`config.mk`:
```
export PLATFORM = ihp-sg13g2
export DESIGN_NAME = bus_cdc_arbiter
export DESIGN_NICKNAME = d
export VERILOG_FILES = /design/src/rtl/bus_cdc_arb_pkg.sv /design/src/rtl/bus_cdc_arbiter_rr_select.sv /design/src/rtl/bus_cdc_arbiter.sv
export SDC_FILE = /design/constraint.sdc
export NUM_CORES = 1
export LEC_CHECK = 0
export ABC_AREA = 0
export BUFFER_PORTS_ARGS = -buffer_cell sg13g2_buf_2
export CORE_AREA = 22 22 195 130
export DETAILED_ROUTE_END_ITERATION = 10
export DIE_AREA = 0 0 217 152
export PLACE_DENSITY = 0.52
export SLEW_MARGIN = 20
export SYNTH_ARGS = -nofsm -noshare
export SYNTH_HDL_FRONTEND = slang
export SYNTH_HIERARCHICAL = 1
export SYNTH_SLANG_ARGS = --single-unit
export TNS_END_PERCENT = 30
```
`constraint.sdc`:
```
create_clock -name clk -period 1.5 [get_ports clk]
set_input_delay 0.375 -clock clk [delete_from_list [all_inputs] [get_ports clk]]
set_output_delay 0.375 -clock clk [all_outputs]
set_load 0.05 [all_outputs]
```
`src/rtl/bus_cdc_arb_pkg.sv`:
```
// Shared types and helpers for the bus CDC arbiter and its round-robin picker.
package bus_cdc_arb_pkg;

    typedef enum logic [1:0] {
        IDLE  = 2'd0,
        SEND  = 2'd1,
        DRAIN = 2'd2
    } arb_state_e;

    // Requester tag width; never narrower than one bit.
    function automatic int calc_id_w(input int n_req);
        return (n_req <= 2) ? 1 : $clog2(n_req);
    endfunction

endpackage

```
`src/rtl/bus_cdc_arbiter_rr_select.sv`:
```
// Combinational round-robin picker: first set req bit at or after ptr, with wrap-around.
module rr_select
    import bus_cdc_arb_pkg::*;
#(
    parameter int N_REQ = 4,
    parameter int ID_W  = calc_id_w(N_REQ)
) (
    input  logic [N_REQ-1:0] req,
    input  logic [ID_W-1:0]  ptr,
    output logic             valid,
    output logic [ID_W-1:0]  id
);

    logic [ID_W:0] idx;

    // Scan from the farthest candidate back towards ptr so the nearest set bit wins.
    always_comb begin
        valid = 1'b0;
        id    = '0;
        idx   = '0;
        for (int k = N_REQ - 1; k >= 0; k--) begin
            idx = {1'b0, ptr} + (ID_W + 1)'(k);
            if (idx >= (ID_W + 1)'(N_REQ)) begin
                idx = idx - (ID_W + 1)'(N_REQ);
            end
            if (req[idx[ID_W-1:0]]) begin
                valid = 1'b1;
                id    = idx[ID_W-1:0];
            end
        end
    end

endmodule

```
`src/rtl/bus_cdc_arbiter.sv`:
```
// Round-robin arbiter sharing one four-phase CDC handshake channel between N_REQ sources.
// Optional watchdog: define BUS_CDC_ARB_TIMEOUT_EN to abort stuck handshakes after TIMEOUT cycles.
//
// state | meaning
// IDLE  | wait for a request with cdc_ack low; grant, latch {id, payload}, advance ptr
// SEND  | cdc_trigger high, wait for cdc_ack to rise
// DRAIN | cdc_trigger low, wait for cdc_ack to fall, then pulse req_ack[grant_id]
module bus_cdc_arbiter
    import bus_cdc_arb_pkg::*;
#(
    parameter int N_REQ   = 4,
    parameter int WIDTH   = 32,
    parameter int ID_W    = calc_id_w(N_REQ),
    parameter int TIMEOUT = 1023
) (
    input  logic                   clk,
    input  logic                   rst_n,
    input  logic [N_REQ-1:0]       req,
    input  logic [N_REQ*WIDTH-1:0] data_in,
    output logic [N_REQ-1:0]       req_ack,
    output logic                   cdc_trigger,
    output logic [ID_W+WIDTH-1:0]  cdc_data,
    input  logic                   cdc_ack,
    output logic                   busy,
    output logic [ID_W-1:0]        grant_id,
    output logic                   timeout_err
);

    if (N_REQ < 2 || TIMEOUT < 1) begin : g_param_check
        $error("bus_cdc_arbiter: N_REQ must be >= 2 and TIMEOUT >= 1");
    end

    arb_state_e            state_q, state_d;
    logic [ID_W-1:0]       ptr_q, ptr_d;
    logic [ID_W-1:0]       grant_id_q, grant_id_d;
    logic [ID_W+WIDTH-1:0] cdc_data_q, cdc_data_d;
    logic [N_REQ-1:0]      req_ack_q, req_ack_d;
    logic                  cdc_trigger_q, cdc_trigger_d;
    logic                  busy_q, busy_d;

    logic                  sel_valid;
    logic [ID_W-1:0]       sel_id;
    logic [WIDTH-1:0]      sel_data;

`ifdef BUS_CDC_ARB_TIMEOUT_EN
    localparam int CNT_W = $clog2(TIMEOUT + 1);

    logic [CNT_W-1:0]      tmo_cnt_q, tmo_cnt_d;
    logic                  timeout_err_q, timeout_err_d;
`endif

    rr_select #(
        .N_REQ (N_REQ),
        .ID_W  (ID_W)
    ) u_rr_select (
        .req   (req),
        .ptr   (ptr_q),
        .valid (sel_valid),
        .id    (sel_id)
    );

    always_comb begin
        sel_data = '0;
        for (int i = 0; i < N_REQ; i++) begin
            if (sel_id == ID_W'(i)) begin
                sel_data = data_in[i*WIDTH +: WIDTH];
            end
        end
    end

    always_comb begin
        state_d       = state_q;
        ptr_d         = ptr_q;
        grant_id_d    = grant_id_q;
        cdc_data_d    = cdc_data_q;
        req_ack_d     = '0;
        cdc_trigger_d = cdc_trigger_q;
`ifdef BUS_CDC_ARB_TIMEOUT_EN
        tmo_cnt_d     = tmo_cnt_q;
        timeout_err_d = timeout_err_q;
`endif

        unique case (state_q)
            IDLE: begin
                cdc_trigger_d = 1'b0;
                // A high ack here is left over from an aborted handshake; wait it out.
                if (sel_valid && !cdc_ack) begin
                    grant_id_d = sel_id;
                    cdc_data_d = {sel_id, sel_data};
                    ptr_d      = (sel_id == ID_W'(N_REQ - 1)) ? '0 : sel_id + ID_W'(1);
                    state_d    = SEND;
                end
            end
            SEND: begin
                if (cdc_ack) begin
                    cdc_trigger_d = 1'b0;
                    state_d       = DRAIN;
                end else begin
                    cdc_trigger_d = 1'b1;
                end
            end
            DRAIN: begin
                cdc_trigger_d = 1'b0;
                if (!cdc_ack) begin
                    req_ack_d = N_REQ'(1) << grant_id_q;
                    state_d   = IDLE;
                end
            end
            default: begin
                cdc_trigger_d = 1'b0;
                state_d       = IDLE;
            end
        endcase

`ifdef BUS_CDC_ARB_TIMEOUT_EN
        // Down-counter reloaded on every SEND/DRAIN entry; terminal count aborts the transfer.
        if (state_q != IDLE) begin
            if (tmo_cnt_q == '0) begin
                state_d       = IDLE;
                cdc_trigger_d = 1'b0;
                req_ack_d     = '0;
                timeout_err_d = 1'b1;
            end else begin
                tmo_cnt_d = tmo_cnt_q - CNT_W'(1);
            end
        end
        if (state_d != state_q && state_d != IDLE) begin
            tmo_cnt_d = CNT_W'(TIMEOUT - 1);
        end
`endif

        busy_d = (state_d != IDLE);
    end

    always_ff @(posedge clk) begin
        if (!rst_n) begin
            state_q       <= IDLE;
            ptr_q         <= '0;
            grant_id_q    <= '0;
            cdc_data_q    <= '0;
            req_ack_q     <= '0;
            cdc_trigger_q <= 1'b0;
            busy_q        <= 1'b0;
`ifdef BUS_CDC_ARB_TIMEOUT_EN
            tmo_cnt_q     <= '0;
            timeout_err_q <= 1'b0;
`endif
        end else begin
            state_q       <= state_d;
            ptr_q         <= ptr_d;
            grant_id_q    <= grant_id_d;
            cdc_data_q    <= cdc_data_d;
            req_ack_q     <= req_ack_d;
            cdc_trigger_q <= cdc_trigger_d;
            busy_q        <= busy_d;
`ifdef BUS_CDC_ARB_TIMEOUT_EN
            tmo_cnt_q     <= tmo_cnt_d;
            timeout_err_q <= timeout_err_d;
`endif
        end
    end

    assign req_ack     = req_ack_q;
    assign cdc_trigger = cdc_trigger_q;
    assign cdc_data    = cdc_data_q;
    assign busy        = busy_q;
    assign grant_id    = grant_id_q;

`ifdef BUS_CDC_ARB_TIMEOUT_EN
    assign timeout_err = timeout_err_q;
`else
    assign timeout_err = 1'b0;
`endif

endmodule

```
==> results of run 1 <==
[registers in the layout (all words and copies together), names as in the netlist]
name         flops
grant_id         2
busy             1
state_q          2
req_ack          4
cdc_trigger      1
ptr_q            2
cdc_data        32
[layout make-up]
cell class / count / area, um2 / share of cell area (%)
Clock buffer: 9 / 212 / 2.89
Clock inverter: 4 / 21.8 / 0.296
Inverter: 36 / 196 / 2.67
Multi-Input combinational cell: 141 / 2300 / 31.3
Sequential cell: 44 / 2160 / 29.4
Tie cell: 45 / 327 / 4.45
Timing Repair Buffer: 221 / 2130 / 29.0
[synth_stat cells (3+ instances only)]
master | instances | area share [%]
dfrbpq_1 | 44 | 42
o21ai_1 | 39 | 6.9
inv_1 | 36 | 3.8
nand4_1 | 33 | 7.0
mux4_1 | 32 | 24
buf_2 | 7 | 1.2
nor2_1 | 7 | 0.99
a21oi_1 | 6 | 1.1
buf_1 | 6 | 0.85
buf_4 | 6 | 1.7
buf_16 | 4 | 3.5
buf_8 | 4 | 1.8
nand2b_1 | 3 | 0.53
nand3_1 | 3 | 0.53
[repair_timing]
action                                 in CTS  in global routing
hold buffers                                0                  0
setup buffers                               0                  1
endpoints found under the hold margin       0                  0
setup endpoints to repair                   0                 20
gates resized for setup                     0                  2
[metrics by stage]
step | instance area [um2] | hold WS (ps) | instances | power (mW)
after global routing | 7340 | 311 | 500 | 3.62
after detailed placement | 7100 | 290 | 486 | 2.73
after CTS | 7330 | 299 | 499 | 3.51
after floorplan | 5450 | 312 | 293 | 2.44
final | 7340 | 295 | 500 | 3.48
after global placement | 7100 | 287 | 486 | 2.72
[cell families after synthesis]
kind of cell | Yosys count
other | 2
AND/OR/NAND/NOR | 60
XOR/XNOR | 2
flip-flops | 44
AO/OA/AOI/OAI | 47
buffers and inverters | 63
multiplexers | 32
[worst paths after layout]
kind                startpoint            to  depth (start not counted)
hold reg to reg   cdc_data[31]  cdc_data[31]                          2
setup / recovery        req[3]  cdc_data[14]                          9
setup reg to reg      ptr_q[1]  cdc_data[16]                          9
hold / removal    cdc_data[31]  cdc_data[31]                          2
[tightest hold or removal path: cells and delay by family, from the launching register on]
family / cells / cell delay [ps]
compound gates: 1 / 50
buf+inv: 1 / 30
flops: 1 / 180
[where the power goes]
group / internal [mW] / switching (mW)
combinational: 0.499 / 0.468
clock: 0.449 / 0.319
sequential: 1.71 / 0.0349
total: 2.66 / 0.822
[per-layer routing]
layer	share of wire [%]	GRT usage, %	up-vias
Metal1	-	-	1442
Metal3	52	12.0	12
Metal4	0.35	0	0
Metal5	0	0	-
Metal2	47	13.1	1165
==> results.toml, run 1 <==
[run_status]
outcome = "finished clean"

[floorplanning]
num_tap_cells = 0
rows = 28
die_w_um = 217
die-area_um2 = 33000
die_height_um = 152
floorplan.initialDensity_pct = 28.1
io_pins = 178
coreArea_um2 = 18300

[timing]
final-hold-violation-count = 0
drv_fanout = 0
setup_viol_count_final = 0
fin_crit_sh_pct = 94.4
worst_pin_slew_ps = 195
rsz0062_at_grt = "yes"
slew_headroom_pct = 92.2
final_max_slew_viol_count = 0
fin_worst_skew_ps = 4.49
timing.final.crit_period_ps = 1420
fmax_ghz = 0.706
setup_ws_ps = 83.6
tns_ps = 0

[synth]
yosysUniqueCellTypes = 28
synthCells = 250
synth-seq-cells = 44
synth_compound_area_share_pct = 8.51
seq_area_frac_synth_pct = 42.0
synth_comb_area_leader = "multiplexers"
synth-simple-area-share_pct = 12.0
syn_area_per_cell_um2 = 20.5
ys_warn_count = 4
synthFlopType = "dfrbpq_1"
muxShareOfSynthArea_pct = 23.7
synth_xor_xnor_area_share_pct = 0.565
netlist_area_um2 = 5140

[setup_path]
path_buf_inv = 3
start_kind = "input port"
end_kind = "flip-flop"
crit_family = "buffers and inverters"
crit_fanout = 8
reg2reg_setup_slack_ps = 150
arrival_ps = 1460
crit_required_ps = 1550
path_class = "input port to flip-flop"
cp_slowest_cell = "buf_1"
cp_common_cell = "o21ai_1"
cp_slowest_stage_delay_ps = 200
crit_chain = "buf_2 > nand2b_1 > o21ai_1 > a221oi_1 > buf_1 > buf_8 > mux4_1 > nand4_1 > o21ai_1"

[pwr]
p_leak_nw = 725
ir_worst_vdd_mv = 3.95
power_density_nw_per_um2 = 474

[grt]
grt_max_degree = 9
grt_pass1_vias = 2996
grt_pass1_wl_um = 22500
grt_overflow = 0
antenna_found_initial = 0
gr-usage-all-layers_pct = 6.26

[clock_tree]
cts.path.max_buffers = 2
cts_tree = "built"
cts.sinks = 44
cts-buffers-inserted = 9
clkTransAtPathRegs_ps = 30
cts-root-buf = "buf_8"
clkLatencyLatePin_ps = 180
htree_levels = 3

[routing]
wl_per_cell_um = 31.7
metal2_length_um = 7500
dr.pass1.iters = 4
routed-via-count = 2619
drtIter0Drc = 124
wl_metal4_um = 55
wl_um = 15800
ant_nets = 0
drcViolationCount = 0
viasPerCell = 5.24
metal3_length_um = 8290

[placement]
gp_congestion = 0.633
place_hpwl_um = 13700
port_buffers = 176
pre_cts_ws_ps = -129

[layout]
mostFrequentLayoutCells = "188 x buf_2, 44 x tiehi, 43 x dfrbpq_1"
fillers = 1169
diodes = 0
drive_gt1_share_pct = 42.8
fin_util_pct = 40.2
syn_to_final_growth_pct = 43.0
final_common_cell = "buf_2"
nNetsFinal = 633

[min_path]
min_path_type = "flip-flop to flip-flop"

[job]
drv_cap = 0
Note: power is estimated with default switching activity, not from simulation.
==> run 2, diff against run 1 <==
- CORE_AREA: 22 22 195 130 -> 20 20 193 128
- CTS_BUF_LIST: unset -> sg13g2_buf_16
- DIE_AREA: 0 0 217 152 -> 0 0 213 148
- MAX_ROUTING_LAYER: unset -> Metal4
==> run 2 against run 1 <==
  * Final cell count is 0.20% lower
  * Setup slack better by 25 ps
  * Core utilization is 2.7 points higher
  * Fmax is 1.8% higher
  * Power is 14% higher
  * First-iteration DRC count is 1.6% lower
  * Clock-buffer cell count stayed put
  * Combinational power hardly changed
  * Sequential power hardly changed
  * Hold slack worse by 1.5 ps
  * Flip-flop and latch count stayed put
  * Non-clock buffer count is 1 lower
==> results.toml, run 2 (synthesis gave the netlist of run 1 again) <==
[run_status]
outcome = "finished clean"

[grt]
grt_overflow = 0
grt_pass1_wl_um = 22400
antenna_found_initial = 0
grt_max_degree = 9
gr-usage-all-layers_pct = 9.05
grt_pass1_vias = 2982

[setup_path]
crit_chain = "buf_2 > buf_1 > a21oi_1 > a221oi_1 > buf_8 > buf_8 > mux4_1 > nand4_1 > o21ai_1"
cp_slowest_cell = "a221oi_1"
path_buf_inv = 4
crit_required_ps = 1530
crit_family = "buffers and inverters"
arrival_ps = 1420
cp_common_cell = "buf_8"
reg2reg_setup_slack_ps = 140
cp_slowest_stage_delay_ps = 210
crit_fanout = 8
start_kind = "input port"
end_kind = "flip-flop"
path_class = "input port to flip-flop"

[floorplanning]
die-area_um2 = 31500
die_height_um = 148
floorplan.initialDensity_pct = 29.1
num_tap_cells = 0
io_pins = 178
rows = 27
coreArea_um2 = 17600
die_w_um = 213

[layout]
drive_gt1_share_pct = 42.5
mostFrequentLayoutCells = "185 x buf_2, 44 x tiehi, 43 x dfrbpq_1"
stdcell_count = 499
largest_reg_flops = 32
finish.instance_area_um2 = 7570
multi_input_area_um2 = 2300
final_common_cell = "buf_2"
fillers = 1093
nNetsFinal = 632
fin_util_pct = 42.9
diodes = 0
syn_to_final_growth_pct = 47.3
regArea_um2 = 2160

[placement]
gp_congestion = 0.756
placed_cells = 486
postPlaceCellArea_um2 = 7130
port_buffers = 176
place_hpwl_um = 13500

[job]
drv_cap = 0

[pwr]
p_leak_nw = 679
ir_worst_vdd_mv = 9.50
power_density_nw_per_um2 = 526
seq_power_share_pct = 44.1
power.share.clock_pct = 31.7
pwr-share-comb_pct = 24.3
swShare_pct = 22.1
power.internal_mw = 3.10
netSwitchingPower_uw = 879

[timing]
setup_viol_count_final = 0
timing.final.crit_period_ps = 1390
final_max_slew_viol_count = 0
rsz0062_at_grt = "yes"
drv_fanout = 0
fmax_ghz = 0.719
holdWs_ps = 294
worst_pin_slew_ps = 236
fin_crit_sh_pct = 92.8
tns_ps = 0
fin_worst_skew_ps = 2.48
final-hold-violation-count = 0
slew_headroom_pct = 90.6

[routing]
ant_nets = 0
drcViolationCount = 0
wl_um = 15700
viasPerCell = 5.29
routed-via-count = 2642
dr.pass1.iters = 4
drtIter0Drc = 122
wl_per_cell_um = 31.5

[clock_tree]
clkLatencyLatePin_ps = 160
cts-buffers-inserted = 9
htree_levels = 3
cts-root-buf = "buf_16"
cts.path.max_buffers = 2
cts_setup_buffers = 0
cts_tree = "built"
holdBufCountCts = 0
clkTransAtPathRegs_ps = 20
cts.sinks = 44

[min_path]
min_path_type = "flip-flop to flip-flop"
run 2: cell type report:
class	count	area share (%)
timing repair buffer	220	28.5
clock inverter	4	0.288
tie	45	4.32
multi-input combinational	141	30.4
sequential	44	28.5
clock buffer	9	5.40
inverter	36	2.59
run 2: final timing paths:
check / from / to / depth (start not counted)
worst min-delay path: cdc_data[7] / cdc_data[7] / 2
worst min register to register: cdc_data[7] / cdc_data[7] / 2
worst max register to register: ptr_q[1] / cdc_data[25] / 8
worst max-delay path: req[3] / cdc_data[25] / 9
run 2: repair_timing:
action                     in CTS  in global routing
hold endpoints to repair        0                  0
setup endpoints to repair       0                  5
resized for setup               0                  1
run 2: power groups by stage:
stage / sequential (mW) / clock, mW / combinational (mW)
finish: 1.75 / 1.26 / 0.965
global route: 1.76 / 1.33 / 1.03
CTS: 1.75 / 1.29 / 0.973
detailed placement: 1.76 / 0 / 0.968
global placement: 1.76 / 0 / 0.959
floorplan: 1.90 / 0 / 0.537
run 2: tightest hold or removal path, stage by stage, from the launching register on:
cell	delay, ps
dfrbpq_1	170
inv_1	30
o21ai_1	50
run 2: routing by layer:
layer / wire length (um) / global-route usage, % / vias up
Metal5: 0 / - / -
Metal4: 95 / 0 / 0
Metal3: 7900 / 11.7 / 20
Metal2: 7710 / 14.7 / 1180
Metal1: - / - / 1442
run 2: per-stage QoR:
stage          worst slack, ps  power [mW]
3_3_place_gp             -81.1        2.72
3_5_place_dp              -105        2.73
5_1_grt                  -6.48        4.11
6_report                   109        3.98
2_1_floorplan              104        2.44
4_1_cts                   61.6        4.02
==> run 3, diff against run 2 <==
- CORE_AREA: 20 20 193 128 -> 24 24 197 132
- DIE_AREA: 0 0 213 148 -> 0 0 221 156
==> run 3 against run 2 <==
  * Sequential share of layout area is 0.36 points lower
  * Flip-flop and latch count is the same
  * Clock skew down 0.76 ps
  * Critical path depth is the same
  * Hold slack better by 0.98 ps
  * Die area up 9.4%
  * Wire length is 4.3% higher
  * Via count down 1.2%
  * Final cell count is 0.20% lower
  * Fmax shrank 1.3%
  * Global-route usage fell by 0.42 points
  * Non-clock buffer count is 1 lower
  * Critical endpoint is now cdc_data[20]
==> results.toml, run 3 (synthesis gave the netlist of run 1 again) <==
[run_status]
outcome = "finished clean"

[routing]
metal3_length_um = 8160
ant_nets = 0
routed-via-count = 2611
dr.pass1.iters = 4
drcViolationCount = 0
wl_per_cell_um = 32.9
drtIter0Drc = 175
wl_um = 16400
wl_metal4_um = 91
viasPerCell = 5.24
metal2_length_um = 8130

[min_path]
min_path_type = "flip-flop to flip-flop"
whs_endpoint = "cdc_data[27]"
min-delay-start = "cdc_data[27]"
worstHoldPathCells = 2

[timing]
fin_crit_sh_pct = 93.9
final_max_slew_viol_count = 0
fin_worst_skew_ps = 1.71
slew_headroom_pct = 90.8
setup_viol_count_final = 0
setup_ws_ps = 91.0
fmax_ghz = 0.710
timing.final.crit_period_ps = 1410
final-hold-violation-count = 0
rsz0062_at_grt = "yes"
drv_fanout = 0
worst_pin_slew_ps = 231

[layout]
nNetsFinal = 631
regArea_um2 = 2160
syn_to_final_growth_pct = 49.2
multi_input_area_um2 = 2300
largest_reg_flops = 32
final_common_cell = "buf_2"
drive_gt1_share_pct = 43.6
fillers = 1077
diodes = 0
mostFrequentLayoutCells = "183 x buf_2, 44 x tiehi, 43 x dfrbpq_1"
fin_util_pct = 43.5

[pwr]
ir_worst_vdd_mv = 8.54
p_leak_nw = 678
power.total_mw = 4.01
power_density_nw_per_um2 = 523

[floorplanning]
rows = 27
io_pins = 178
coreArea_um2 = 17600
die-area_um2 = 34500
die_w_um = 221
die_height_um = 156
num_tap_cells = 0
floorplan.initialDensity_pct = 29.1

[clock_tree]
cts.path.max_buffers = 2
htree_levels = 3
clkTransAtPathRegs_ps = 20
cts-buffers-inserted = 9
cts_tree = "built"
cts-root-buf = "buf_16"
clkLatencyLatePin_ps = 160
cts.sinks = 44

[placement]
pre_cts_ws_ps = -124
place_hpwl_um = 14200
gp_congestion = 0.796
port_buffers = 176

[grt]
gr-usage-all-layers_pct = 8.63
grt_pass1_vias = 2931
grt_pass1_wl_um = 23000
antenna_found_initial = 0
grt_max_degree = 9
grt_overflow = 0

[setup_path]
arrival_ps = 1440
path_class = "input port to flip-flop"
r2r-start = "ptr_q[1]"
reg2reg_setup_slack_ps = 110
end_kind = "flip-flop"
startpoint = "req[3]"
r2r_end = "cdc_data[30]"
reg2reg_depth = 9
crit_required_ps = 1530
start_kind = "input port"
crit_fanout = 8

[job]
drv_cap = 0
[run 3: final cells by class]
type	count	share of cell area [%]
clock buffers	9	5.33
flip-flops and latches	44	28.1
tie cells	45	4.26
clock inverters	4	0.284
inverters	36	2.56
multi-input cells	141	30.0
repair buffers	219	29.4
[run 3: how the worst max path moves through the flow]
stage	end	cells after the start
finish	cdc_data[20]	9
global placement	cdc_data[0]	8
detailed placement	cdc_data[13]	9
global route	cdc_data[0]	8
floorplan	cdc_data[11]	8
CTS	cdc_data[30]	9
[run 3: per-layer routing]
metal   vias up  track usage (%)  share of wire (%)
Metal1     1438                -                  -
Metal2     1156             14.0                 50
Metal3       17             11.1                 50
Metal4        0                0               0.56
Metal5        -                -                  0
[run 3: power breakdown]
part,internal (mW),total [mW],switching [mW]
registers,1.72,1.75,0.0375
logic,0.522,0.995,0.473
clock network,0.879,1.26,0.382
total,3.12,4.01,0.893
[run 3: worst max-delay path: stages]
cell	delay, ps
buf_2	70
nand2b_1	70
o21ai_1	50
a221oi_1	170
buf_4	180
buf_4	170
mux4_1	180
nand4_1	120
o21ai_1	70
[run 3: per-stage QoR]
| stage | hold WS, ps | std cells | setup TNS (ps) | instance area [um2] |
|---|---|---|---|---|
| after floorplan | 312 | 293 | 0 | 5450 |
| after global placement | 289 | 484 | -588 | 7220 |
| after detailed placement | 290 | 484 | -1610 | 7220 |
| after CTS | 298 | 497 | 0 | 7650 |
| after global routing | 308 | 498 | -18.3 | 7660 |
| final | 295 | 498 | 0 | 7660 |
[run 3: timing repair]
item,CTS,global route
gates resized for setup,1,1
setup buffers,0,1
setup endpoints to repair,1,29
pin swaps,0,3
hold buffers,0,0
